## src/rtl/ram_rd_pkg.sv

```systemverilog
// Shared types and constants for the RAM burst reader.
package ram_rd_pkg;

    typedef enum logic [1:0] {
        StIdle  = 2'd0,
        StRead  = 2'd1,
        StDrain = 2'd2
    } rd_state_e;

    localparam int unsigned FIFO_DEPTH = 2;

endpackage

```

## src/rtl/ram_rd_fifo.sv

```systemverilog
// Two-entry output FIFO with a registered head word.
module ram_rd_fifo
    import ram_rd_pkg::*;
#(
    parameter int unsigned DATA_WIDTH = 8
) (
    input  logic                  clk,
    input  logic                  rst_n,
    input  logic                  push,
    input  logic [DATA_WIDTH-1:0] din,
    input  logic                  pop,
    output logic                  full,
    output logic                  empty,
    output logic [DATA_WIDTH-1:0] head,
    output logic [1:0]            count
);

    logic [DATA_WIDTH-1:0] head_q;
    logic [DATA_WIDTH-1:0] tail_q;
    logic [1:0]            count_q;
    logic                  do_push;
    logic                  do_pop;

    assign full    = (count_q == 2'(FIFO_DEPTH));
    assign empty   = (count_q == 2'd0);
    assign head    = head_q;
    assign count   = count_q;
    assign do_pop  = pop && !empty;
    // A push into a full FIFO is only legal when a pop frees a slot in the same cycle.
    assign do_push = push && (!full || do_pop);

    always_ff @(posedge clk or negedge rst_n) begin
        if (!rst_n) begin
            head_q  <= '0;
            tail_q  <= '0;
            count_q <= 2'd0;
        end else begin
            unique case ({do_push, do_pop})
                2'b10: begin
                    if (empty) head_q <= din;
                    else       tail_q <= din;
                    count_q <= count_q + 2'd1;
                end
                2'b01: begin
                    head_q  <= tail_q;
                    count_q <= count_q - 2'd1;
                end
                2'b11: begin
                    if (count_q == 2'd1) begin
                        head_q <= din;
                    end else begin
                        head_q <= tail_q;
                        tail_q <= din;
                    end
                end
                default: ;
            endcase
        end
    end

endmodule

```

## src/rtl/ram_reader.sv

```systemverilog
// Burst read master for a single-port synchronous RAM with a valid/ready output stream.
module ram_reader
    import ram_rd_pkg::*;
#(
    parameter int unsigned DATA_WIDTH = 8,
    parameter int unsigned ADDR_WIDTH = 11
) (
    input  logic                  clk,
    input  logic                  rst_n,
    input  logic                  start,
    input  logic [ADDR_WIDTH-1:0] base_addr,
    input  logic [ADDR_WIDTH:0]   length,
    output logic                  busy,
    output logic                  done,
    output logic                  ram_re,
    output logic [ADDR_WIDTH-1:0] ram_addr,
    input  logic [DATA_WIDTH-1:0] ram_data,
    output logic [DATA_WIDTH-1:0] m_data,
    output logic                  m_valid,
    input  logic                  m_ready
);

    localparam logic [ADDR_WIDTH:0] RemOne = (ADDR_WIDTH + 1)'(1);

    rd_state_e             state_q;
    logic [ADDR_WIDTH-1:0] addr_q;
    logic [ADDR_WIDTH:0]   remaining_q;
    logic                  inflight_q;
    logic                  busy_q;
    logic                  done_q;

    logic       fifo_full;
    logic       fifo_empty;
    logic [1:0] fifo_count;
    logic       pop;
    logic       credit_ok;
    logic       drain_done;

    ram_rd_fifo #(
        .DATA_WIDTH(DATA_WIDTH)
    ) u_fifo (
        .clk  (clk),
        .rst_n(rst_n),
        .push (inflight_q),
        .din  (ram_data),
        .pop  (pop),
        .full (fifo_full),
        .empty(fifo_empty),
        .head (m_data),
        .count(fifo_count)
    );

    assign m_valid   = !fifo_empty;
    assign pop       = m_valid && m_ready;
    // occupancy + inflight - pop < 2, rearranged to avoid unsigned underflow.
    assign credit_ok = ({1'b0, fifo_count} + {2'b00, inflight_q}) < (3'd2 + {2'b00, pop});
    assign ram_re    = (state_q == StRead) && (remaining_q != '0) && credit_ok;
    assign ram_addr  = addr_q;
    assign busy      = busy_q;
    assign done      = done_q;

    // True when the FIFO will be empty next cycle with nothing left in flight.
    assign drain_done = (state_q == StDrain) && !inflight_q &&
                        (fifo_empty || (!fifo_full && pop));

    always_ff @(posedge clk or negedge rst_n) begin
        if (!rst_n) begin
            state_q     <= StIdle;
            addr_q      <= '0;
            remaining_q <= '0;
            inflight_q  <= 1'b0;
            busy_q      <= 1'b0;
            done_q      <= 1'b0;
        end else begin
            done_q     <= 1'b0;
            inflight_q <= ram_re;
            case (state_q)
                StIdle: begin
                    if (start) begin
                        if (length != '0) begin
                            addr_q      <= base_addr;
                            remaining_q <= length;
                            busy_q      <= 1'b1;
                            state_q     <= StRead;
                        end else begin
                            done_q <= 1'b1;
                        end
                    end
                end
                StRead: begin
                    if (ram_re) begin
                        addr_q      <= addr_q + ADDR_WIDTH'(1);
                        remaining_q <= remaining_q - RemOne;
                        if (remaining_q == RemOne) state_q <= StDrain;
                    end
                end
                StDrain: begin
                    if (drain_done) begin
                        done_q  <= 1'b1;
                        busy_q  <= 1'b0;
                        state_q <= StIdle;
                    end
                end
                default: state_q <= StIdle;
            endcase
        end
    end

endmodule

```

## config.mk

```make
export PLATFORM = asap7
export DESIGN_NAME = ram_reader
export DESIGN_NICKNAME = d
export VERILOG_FILES = /design/src/rtl/ram_rd_pkg.sv /design/src/rtl/ram_rd_fifo.sv /design/src/rtl/ram_reader.sv
export SDC_FILE = /design/constraint.sdc
export NUM_CORES = 1
export LEC_CHECK = 0
export BUFFER_PORTS_ARGS = -buffer_cell BUFx2_ASAP7_75t_R
export CORE_MARGIN = 3
export CORE_UTILIZATION = 45
export CORNER = BC
export CTS_BUF_LIST = BUFx4_ASAP7_75t_R
export CTS_CLUSTER_SIZE = 14
export DETAILED_ROUTE_END_ITERATION = 16
export HOLD_SLACK_MARGIN = 10.0
export PLACE_DENSITY = 0.7
export SETUP_SLACK_MARGIN = 30.0
export SLEW_MARGIN = 20
export SYNTH_ARGS = -nofsm -noshare
export SYNTH_HDL_FRONTEND = slang
export SYNTH_HIERARCHICAL = 1
export SYNTH_MINIMUM_KEEP_SIZE = 0
export SYNTH_SLANG_ARGS = --single-unit
```

## constraint.sdc

```tcl
# times in ps, capacitances in fF
create_clock -name clk -period 210 [get_ports clk]
set_input_delay 21 -clock clk [delete_from_list [all_inputs] [get_ports clk]]
set_output_delay 21 -clock clk [all_outputs]
set_load 3 [all_outputs]
```

Yosys cells after proc, flatten, opt, wreduce, memory -nomap -nowiden

Index checks and enable logic that the tools add are counted.

Flip-flop bits (word level): 46
Input port bits: 35
Output and inout bits: 23

$add $sub $neg: 6
$lt $le $gt $ge: 1
Equal/unequal tests: 16
Mux-type cells: 29
Reductions and logical operators: 27

Operators by type and width:

| operator                                                             | count |
|---|---|
| 12-bit two-way mux                                                   | 3 |
| 11-bit two-way mux                                                   | 3 |
| 8-bit two-way mux                                                    | 4 |
| 12-bit case mux with 2 select lines                                  | 1 |
| 8-bit case mux with 3 select lines                                   | 1 |
| 12-bit nonzero test                                                  | 2 |
| 11-bit case mux with 2 select lines                                  | 1 |
| 8-bit case mux with 2 select lines                                   | 1 |
| 2-bit != test, second input constant                                 | 7 |
| 12-bit by 1-bit == test with 1-bit output, second input constant     | 1 |
| 12-bit by 1-bit subtractor with 12-bit output, second input constant | 1 |
| 11-bit by 1-bit adder with 11-bit output, second input constant      | 1 |
| 2-bit two-way mux                                                    | 5 |
| 2-bit == test, second input constant                                 | 4 |
| 1-bit logical AND                                                    | 8 |
| 4-bit AND reduction                                                  | 2 |
| 2-bit nonzero test                                                   | 4 |
| 2-bit by 1-bit == test with 1-bit output, second input constant      | 3 |
| 1-bit two-way mux                                                    | 6 |
| 2-bit case mux with 3 select lines                                   | 1 |
| 5-bit AND reduction                                                  | 1 |
| 2-bit zero test                                                      | 2 |
| 1-bit case mux with 2 select lines                                   | 2 |
| 2-bit case mux with 2 select lines                                   | 1 |
| 11 further kinds                                                     | 14 |

Longest topological paths before layout

Gate-level depths: netlist of the first run.

Depth after elaboration: 9
Depth in mapped cells: 12
Depth with buffers taken out: 8

By module

Netlist of the first run, hierarchy kept.

By module, submodules not included:

| module      | instances | cells each | area each (µm²) |
|---|---|---|---|
| ram_reader  | 1         | 214        | 28.066 |
| ram_rd_fifo | 1         | 101        | 14.974 |

Least setup slack after synthesis of the first run

No wires, ideal clock.

Path type: register -> register
Start point: register u_fifo.count_q[0], in the netlist u_fifo/count[0]
End point: register u_fifo.tail_q[4]
Setup time: 14.6 ps
Arrival time: 226.1 ps
Path slack: -30.7 ps
Cell stages (with the launch flop): 13
Cells stage by stage: DFFASRHQNx1 > BUFx6f > AND2x4 > BUFx12f > INVx1 > NAND2x1 > INVx1 > BUFx6f > AND2x4 > AO211x2 > BUFx6f > NAND2x1 > OA21x2

Cells in the longest elaborated chain, start to end: 9
Elaborated cells between the ends (all ways): 16

Ends and longest elaborated chain:

| element                                                                     | RTL line          | source |
|---|---|---|
| start: declaration                                                          | ram_rd_fifo.sv:20 | `logic [1:0] count_q;` |
| start signal: assignment                                                    | ram_rd_fifo.sv:42 | `count_q <= count_q + 2'd1;` |
| start signal: assignment                                                    | ram_rd_fifo.sv:46 | `count_q <= count_q - 2'd1;` |
| 2-bit zero test *                                                           | ram_rd_fifo.sv:25 | `assign empty = (count_q == 2'd0);` |
| net fifo_empty                                                              | ram_reader.sv:33  | `logic fifo_empty;` |
| 1-bit zero test *                                                           | ram_reader.sv:53  | `assign m_valid = !fifo_empty;` |
| net m_valid                                                                 | ram_reader.sv:19  | `output logic m_valid,` |
| 1-bit logical AND *                                                         | ram_reader.sv:54  | `assign pop = m_valid && m_ready;` |
| net pop                                                                     | ram_reader.sv:35  | `logic pop;` |
| 1-bit logical AND *                                                         | ram_rd_fifo.sv:28 | `assign do_pop = pop && !empty;` |
| 1-bit logical OR                                                            | ram_rd_fifo.sv:30 | `assign do_push = push && (!full \|\| do_pop);` |
| 1-bit logical AND                                                           | ram_rd_fifo.sv:30 |  |
| 2-bit == test                                                               | ram_rd_fifo.sv:38 | `unique case ({do_push, do_pop})` |
| 2-bit != test (no source line) / 2-bit nonzero test (equally long branches) | --                |  |
| 3-bit AND reduction (no source line)                                        | --                |  |
| end signal: assignment                                                      | ram_rd_fifo.sv:41 | `else tail_q <= din;` |
| end signal: assignment                                                      | ram_rd_fifo.sv:53 | `tail_q <= din;` |
| end: declaration                                                            | ram_rd_fifo.sv:19 | `logic [DATA_WIDTH-1:0] tail_q;` |

The timed path passes the listed nets; every way through them passes the cells marked *.
A chain may end at the register's enable or synchronous reset.

Worst setup path in the final report of the first run

Start point: register remaining_q[3]
End point: output ram_re

Cells in the longest elaborated chain, start to end: 3

Ends and longest elaborated chain:

| element                        | RTL line         | source |
|---|---|---|
| start: declaration             | ram_reader.sv:27 | `logic [ADDR_WIDTH:0] remaining_q;` |
| start signal: assignment       | ram_reader.sv:82 | `remaining_q <= length;` |
| start signal: assignment       | ram_reader.sv:93 | `remaining_q <= remaining_q - RemOne;` |
| 12-bit nonzero test            | ram_reader.sv:57 | `assign ram_re = (state_q == StRead) && (remaining_q != '0) && credit_ok;` |
| 1-bit logical AND (2 in a row) | ram_reader.sv:57 |  |
| end: declaration               | ram_reader.sv:15 | `output logic ram_re,` |

Every way passes these cells.

==> summary.txt, run 1 <==
Outcome
  • Outcome: finished, violations left
  • Failing checks: setup timing

Timing
  • Fmax: 4.65 GHz
  • Slew HR: 50.9%
  • Crit share post-route: 102%
  • RSZ-0062 raised after global routing: true
  • Worst-margin pin slew: around 160 ps
  • Final setup viols: 7
  • Clock period minus worst slack: 215 ps
  • Fin. Hold Viols: 0
  • Final Slew Violations: 0
  • Worst Skew: 3.16 ps
  • Setup TNS: -16.9 ps
  • Final worst slack: -5.02 ps

CTS
  • Clock latency on the worst-skew pair: 44 ps
  • Clk root buf: BUFx4
  • Clock transition at path regs: 22 ps
  • Clock tree from TritonCTS: built
  • CTS Sinks: 46
  • Num CTS Buffers: 5
  • H-tree levels: 2
  • Clk buf depth: 2

Detailed routing
  • M4 wire len: 163 um
  • First DRT Iteration DRCs: 55
  • DR WL M3: 578 um
  • DRC: 0
  • Vias per inst: between 6 and 7
  • Per-cell routed wire length: ~2.0 um
  • Antenna-violating nets left: 0
  • Wl on M2: 400 um
  • Via count: 4,001
  • DR pass1 iterations: 3
  • Wirelength, routed: 1.21 mm

Setup path
  • Crit path kind: reg2out
  • R2R Setup Slk: -4 ps
  • Crit-path cells: AND4x2, AND3x1, AOI211x1, AND2x4, BUFx6f
  • Worst Path Buf+Inv: 1
  • Crit start category: flop
  • Crit path largest cell delay: 49 ps
  • WP data required: between 150 and 200 ps
  • Crit-path leading delay family: simple AND/OR/NAND/NOR gates
  • CP arrival: 194 ps
  • CP startpoint: remaining_q[3]
  • Reg-to-reg startpoint: remaining_q[4]
  • Critical path fanouts, max: 3
  • CP Capture Type: primary output
  • Slowest CP cell: DFFASRHQNx1

Placement
  • Dpl ws: 0.823 ps
  • Routability cong.: 0.556
  • PortBufs: 57
  • Post-DP HPWL: ~850 um

Floorplanning
  • Boundary Pins: 58
  • Core area: 91.9 um2
  • DIE HEIGHT: 15.8 um
  • Row Count: 35
  • Die W: between 15 and 20 um
  • Initial Util: 46.9%
  • Die footprint: 249 um2

GRT
  • First-pass GRT wire length: 1.85 mm
  • GR Overflow Total: 0
  • Vias in the first global route: around 3,700
  • Largest net degree at the start of global routing: 47
  • GR Util All Layers: 5.70%

Yosys
  • Cells after Synth: ~320
  • Register area share after synthesis: 40.5%
  • Mapped cell area: 43.0 um2
  • Primary FF master, synth: DFFASRHQNx1
  • Ys Warns: 33
  • Register bit total from synthesis: 46
  • Asr flop ratio synth: 100%
  • Unique masters post-synth: 36
  • Mean post-synth cell area: 0.137 um2

Finish
  • Nets: approximately 570
  • Filler cells: 510
  • Seq. cell area: between 15 and 20 um2
  • Diode count: 0
  • Area occupied by multi-input gates: 22.8 um2
  • Area grow syn2layout: 43.2%
  • Ratio of cells with drive above 1 in the final layout: 49.5%

Power and ir drop
  • Peak supply drop: 11.5 mV
  • Power Dens Cells: 41,300 nW/um2
  • Final Total Pwr: 2.55 mW
  • Leak pwr: 35.0 nW

Run
  • Max_cap viols: 0

Hold path
  • Hold_sp: base_addr[6]
  • Worst hold-check path type: in2reg
tightest hold or removal path, cell delays in order:
cell and delay, ps:
BUFx2 10, BUFx2 12, INVx1 5, OA21x2 15
OAI22x1 6
metal layers:
| metal | part of all wire (%) | GRT usage [%] |
|---|---|---|
| M6 | 0 | 0 |
| M5 | 5.5 | 2.15 |
| M7 | 0 | 0 |
| M2 | 33 | 12.1 |
| M4 | 13 | 2.51 |
| M3 | 48 | 11.1 |
kinds of logic (layout without fill, tap and decap cells):
| kind of cell | count (synthesis) | after routing | share of synthesized area (%) |
|---|---|---|---|
| DFF | 46 | 46 | 40.5 |
| xor gates and xnor gates | 1 | 1 | 0.373 |
| buffers and inverters | 55 | 225 | 7.93 |
| AOI/OAI and AO/OA | 127 | 129 | 32.7 |
| other | 2 | 46 | 0.203 |
| and+or+nand+nor | 84 | 84 | 18.3 |
Yosys cell counts, types with 4 or more instances:
library cell  count  area, um2
DFFASRHQNx1      46       17.4
INVx1            39       1.71
AO21x1           29       2.54
OA21x2           29       2.96
NAND2x1          23       2.01
AOI21x1          19       2.22
AND3x1           17       1.49
OA211x2          13       1.52
AND2x2           10      0.875
AO32x1            9       1.05
OAI21x1           9       1.05
OR3x1             9      0.787
OR4x1             8      0.816
BUFx2             7      0.510
OAI22x1           7       1.02
NOR2x1            5      0.437
AND4x1            4      0.408
BUFx6f            4      0.583
report_power, final:
group	switching, mW	leakage [nW]	internal [mW]	total (mW)
registers	0.140	5.48	0.567	0.707
logic	0.779	29.0	0.877	1.66
clock network	0.118	0.544	0.0657	0.183
final cells by class:
| class | count | share of cell area, % |
|---|---|---|
| Tap cell | 70 | 3.31 |
| Inverter | 40 | 3.19 |
| Clock buffer | 5 | 0.828 |
| Sequential cell | 46 | 28.3 |
| Clock inverter | 3 | 0.379 |
| Timing Repair Buffer | 177 | 23.7 |
| Tie cell | 46 | 3.27 |
| Multi-Input combinational cell | 214 | 37.0 |
path summary, 6_finish.rpt:
path	cells after the start	end
worst min register to register	1	ram_addr[7]
worst max register to register	8	ram_addr[10]
max in group asynchronous	2	remaining_q[3]
min in group asynchronous	2	done
worst min-delay path	5	ram_addr[6]
worst max-delay path	5	ram_re
placed cells by master (no fill, tap or decap), types with 3 or more instances in the layout:
cell type / n
BUFx2: 105
BUFx3: 60
DFFASRHQNx1: 46
TIEHIx1: 46
INVx1: 35
OA21x2: 30
AO21x1: 29
NAND2x1: 20
AOI21x1: 19
AND3x1: 17
OA211x2: 13
BUFx6f: 10
AO32x1: 9
OAI21x1: 9
AND2x2: 8
OR4x1: 8
OR3x1: 8
OAI22x1: 7
BUFx4: 5
AND2x4: 4
NOR2x1: 4
NAND2x2: 3
INVx2: 3
AND4x1: 3
OR5x1: 3
AO21x2: 3
AOI22x1: 3
metrics by stage:
stage	instance area [um2]	utilization (%)	std cells	hold slack [ps]
floorplan	45.4	-	359	4.10
global placement	53.6	58.4	512	36.4
detailed placement	53.6	58.4	512	37.1
CTS	60.2	65.6	588	11.1
global route	61.6	67.1	601	10.3
finish	61.6	67.1	601	10.7
state kept, by name, summed over array words and instances (netlist names):
register,count
u_fifo/tail_q,8
u_fifo/count,2
state_q,2
inflight_q,1
remaining_q,12
busy,1
ram_addr,11
u_fifo/head,8
done,1
what timing repair did:
item	4_1_cts	5_1_grt
pin swaps	19	20
setup buffers	18	12
hold endpoints to repair	52	1
hold buffers	48	1
setup endpoints to repair	42	42
resized for setup	15	8
gates cloned	2	0
(Power assumes the default switching activity.)
==> run 2, diff against run 1 <==
- CAP_MARGIN: not set -> 10
- PLACE_DENSITY: 0.7 -> 0.67
==> run 2 against run 1 <==
  * The run still ends with setup timing unresolved
  * Die area is the same
  * Non-clock buffer count up 4
  * Hold slack got worse by 1.2 ps
==> summary.txt, run 2 (synthesis gave the netlist of run 1 again) <==
Outcome
  • Outcome: finished, violations left
  • Failing checks: setup timing

Setup path
  • Crit start category: flop
  • Crit path kind: reg2reg
  • Slowest CP cell: DFFASRHQNx1
  • Crit-path leading delay family: compound AO/OA/AOI/OAI gates
  • Most used cell, CP: BUFx3
  • Worst Path Buf+Inv: 3 (+2)
  • Crit path largest cell delay: 46 ps (-3 ps)
  • Critical path fanouts, max: 5 (+2)
  • WP data required: 243 ps (+54 ps)
  • Crit-path cells: AND4x2, BUFx3, BUFx6f, AND2x4, AO221x2, BUFx3, AO21x2, AO21x1, AO32x1
  • CP Capture Type: flop
  • CP arrival: 257 ps (+63 ps)

Power and ir drop
  • Power Dens Cells: 40,900 nW/um2 (-0.96%)
  • Peak supply drop: 13.0 mV (+14%)
  • Leak pwr: 36.7 nW (+4.7%)

Detailed routing
  • DR WL M3: 571 um (-1.2%)
  • DRC: 0 (unchanged)
  • First DRT Iteration DRCs: 111 (+100%)
  • Wl on M2: 389 um (-2.8%)
  • Per-cell routed wire length: 1.93 um (-3.9%)
  • DR pass1 iterations: 4 (+1)
  • Via count: 3,981 (-0.50%)
  • Antenna-violating nets left: 0 (unchanged)
  • M4 wire len: 141 um (-13%)
  • Vias per inst: 6.58 (-1.2%)
  • Wirelength, routed: 1.17 mm (-3.2%)

Finish
  • Fin cells: 605 (+0.67%)
  • Diode count: 0 (unchanged)
  • Max reg flops: 12 (unchanged)
  • Top reg by flops: remaining_q
  • Nets: 569 (+0.71%)
  • Filler cells: 510 (unchanged)
  • Commonest non-fill, non-tap cell in the layout: BUFx2
  • Most frequent cells in the layout: BUFx2 (106), BUFx3 (57), DFFASRHQNx1 (46), TIEHIx1 (46), INVx1 (35)
  • Ratio of cells with drive above 1 in the final layout: 50.1% (+0.56 points)
  • Area grow syn2layout: 45.3%

Run
  • Max_cap viols: 0 (unchanged)

GRT
  • GR Util All Layers: 5.47% (-0.23 points)
  • Largest net degree at the start of global routing: 47 (unchanged)
  • Vias in the first global route: 3,570 (-4.0%)
  • GR Overflow Total: 0 (unchanged)
  • First-pass GRT wire length: 1.79 mm (-3.6%)

Timing
  • Fmax: 4.46 GHz (-4.0%)
  • Clock period minus worst slack: 224 ps (+9.03 ps)
  • RSZ-0062 raised after global routing: true
  • Final setup viols: 19 (+12)
  • Worst-margin pin slew: 159 ps (+1.66 ps)
  • Crit share post-route: 107% (+4.3 points)
  • Final worst slack: -14.1 ps (-9.03 ps)
  • Worst Skew: 4.87 ps (+1.71 ps)
  • Final Slew Violations: 0 (unchanged)
  • Slew HR: 50.4% (-0.52 points)
  • Fin. Hold Viols: 0 (unchanged)
  • Hold_ws: 9.58 ps (-1.15 ps)

Floorplanning
  • Initial Util: 46.9% (unchanged)
  • Core area: 91.9 um2 (unchanged)
  • Boundary Pins: 58 (unchanged)
  • DIE HEIGHT: 15.8 um (unchanged)
  • Row Count: 35 (unchanged)
  • Die W: 15.8 um (unchanged)
  • Die footprint: 249 um2 (unchanged)

CTS
  • Clk root buf: BUFx4
  • Clock transition at path regs: 24 ps (+2 ps)
  • Clock latency on the worst-skew pair: 46 ps (+2 ps)
  • H-tree levels: 2 (unchanged)
  • Clk buf depth: 2 (unchanged)
  • Clock tree from TritonCTS: built
  • CTS Sinks: 46 (unchanged)
  • Num CTS Buffers: 5 (unchanged)

Placement
  • PortBufs: 57 (unchanged)
  • Placed cell count: 508 (-0.78%)
  • Routability cong.: 0.566 (+1.9%)
  • Post-DP HPWL: 828 um (-2.4%)
  • Dpl ws: 2.20 ps (+1.38 ps)

Hold path
  • Worst hold-check path type: in2reg
run 2: cell count changes in the layout (fill, tap and decap cells not counted), moves of 2 or more:
| cell | change |
|---|---|
| BUFx3 | -3 |
| BUFx6f | +7 |
| INVx2 | -2 |
| INVx4 | +2 |
run 2: path summary, 6_finish.rpt:
| check | start | to | slack [ps] | cells past startpoint |
|---|---|---|---|---|
| worst min-delay path | base_addr[6] | ram_addr[6] | 10 | 5 |
| max in group asynchronous | rst_n | remaining_q[4] | 164 | 2 |
| worst max-delay path | remaining_q[6] | ram_addr[5] | -14 | 9 |
| worst max register to register | remaining_q[6] | ram_addr[5] | -14 | 9 |
| worst min register to register | ram_addr[10] | ram_addr[10] | 45 | 1 |
| min in group asynchronous | rst_n | state_q[1] | 11 | 2 |
run 2: repair_timing:
| action | 4_1_cts | 5_1_grt |
|---|---|---|
| pin swaps | 9 | 35 |
| setup buffers | 21 | 16 |
| resized for setup | 13 | 24 |
| cloned | 1 | 1 |
| endpoints found under the hold margin | 57 | 2 |
| endpoints found under the setup margin | 41 | 43 |
| hold buffers | 48 | 2 |
run 2: power breakdown:
part / internal [mW] / leakage, nW / switching, mW
Clock: 0.0688 / 0.609 / 0.124
Sequential: 0.566 / 5.48 / 0.132
Combinational: 0.889 / 30.6 / 0.780
Total: 1.52 / 36.7 / 1.04
run 2: per-stage QoR:
step	TNS (ps)	util [%]	power [mW]	cell area (um2)
CTS	-19.1	65.4	2.42	60.1
floorplan	-72.9	-	1.78	45.4
global route	-193	68.1	2.65	62.5
finish	-113	68.1	2.56	62.5
detailed placement	0	58.1	2.10	53.3
global placement	0	58.1	2.09	53.3
run 2: metal layers:
metal	share of wire, %	global-route usage [%]	vias up
M1	-	-	1523
M4	12	2.33	43
M3	49	10.7	245
M6	0	0	0
M5	5.7	2.07	0
M2	33	11.6	2170
M7	0	0	-
run 2: tightest hold or removal path: cells and delay by family:
family                 cells  cell delay (ps)
buffers and inverters      3               27
AOI/OAI and AO/OA          2               21
run 2: cell type report:
cell class	count	area (um2)	share of cell area (%)
inverters	40	2.00	3.19
multi-input cells	214	22.9	36.7
repair buffers	181	15.3	24.5
flip-flops and latches	46	17.4	27.9
tie cells	46	2.01	3.22
well taps	70	2.04	3.26
clock buffers	5	0.510	0.816
clock inverters	3	0.292	0.466
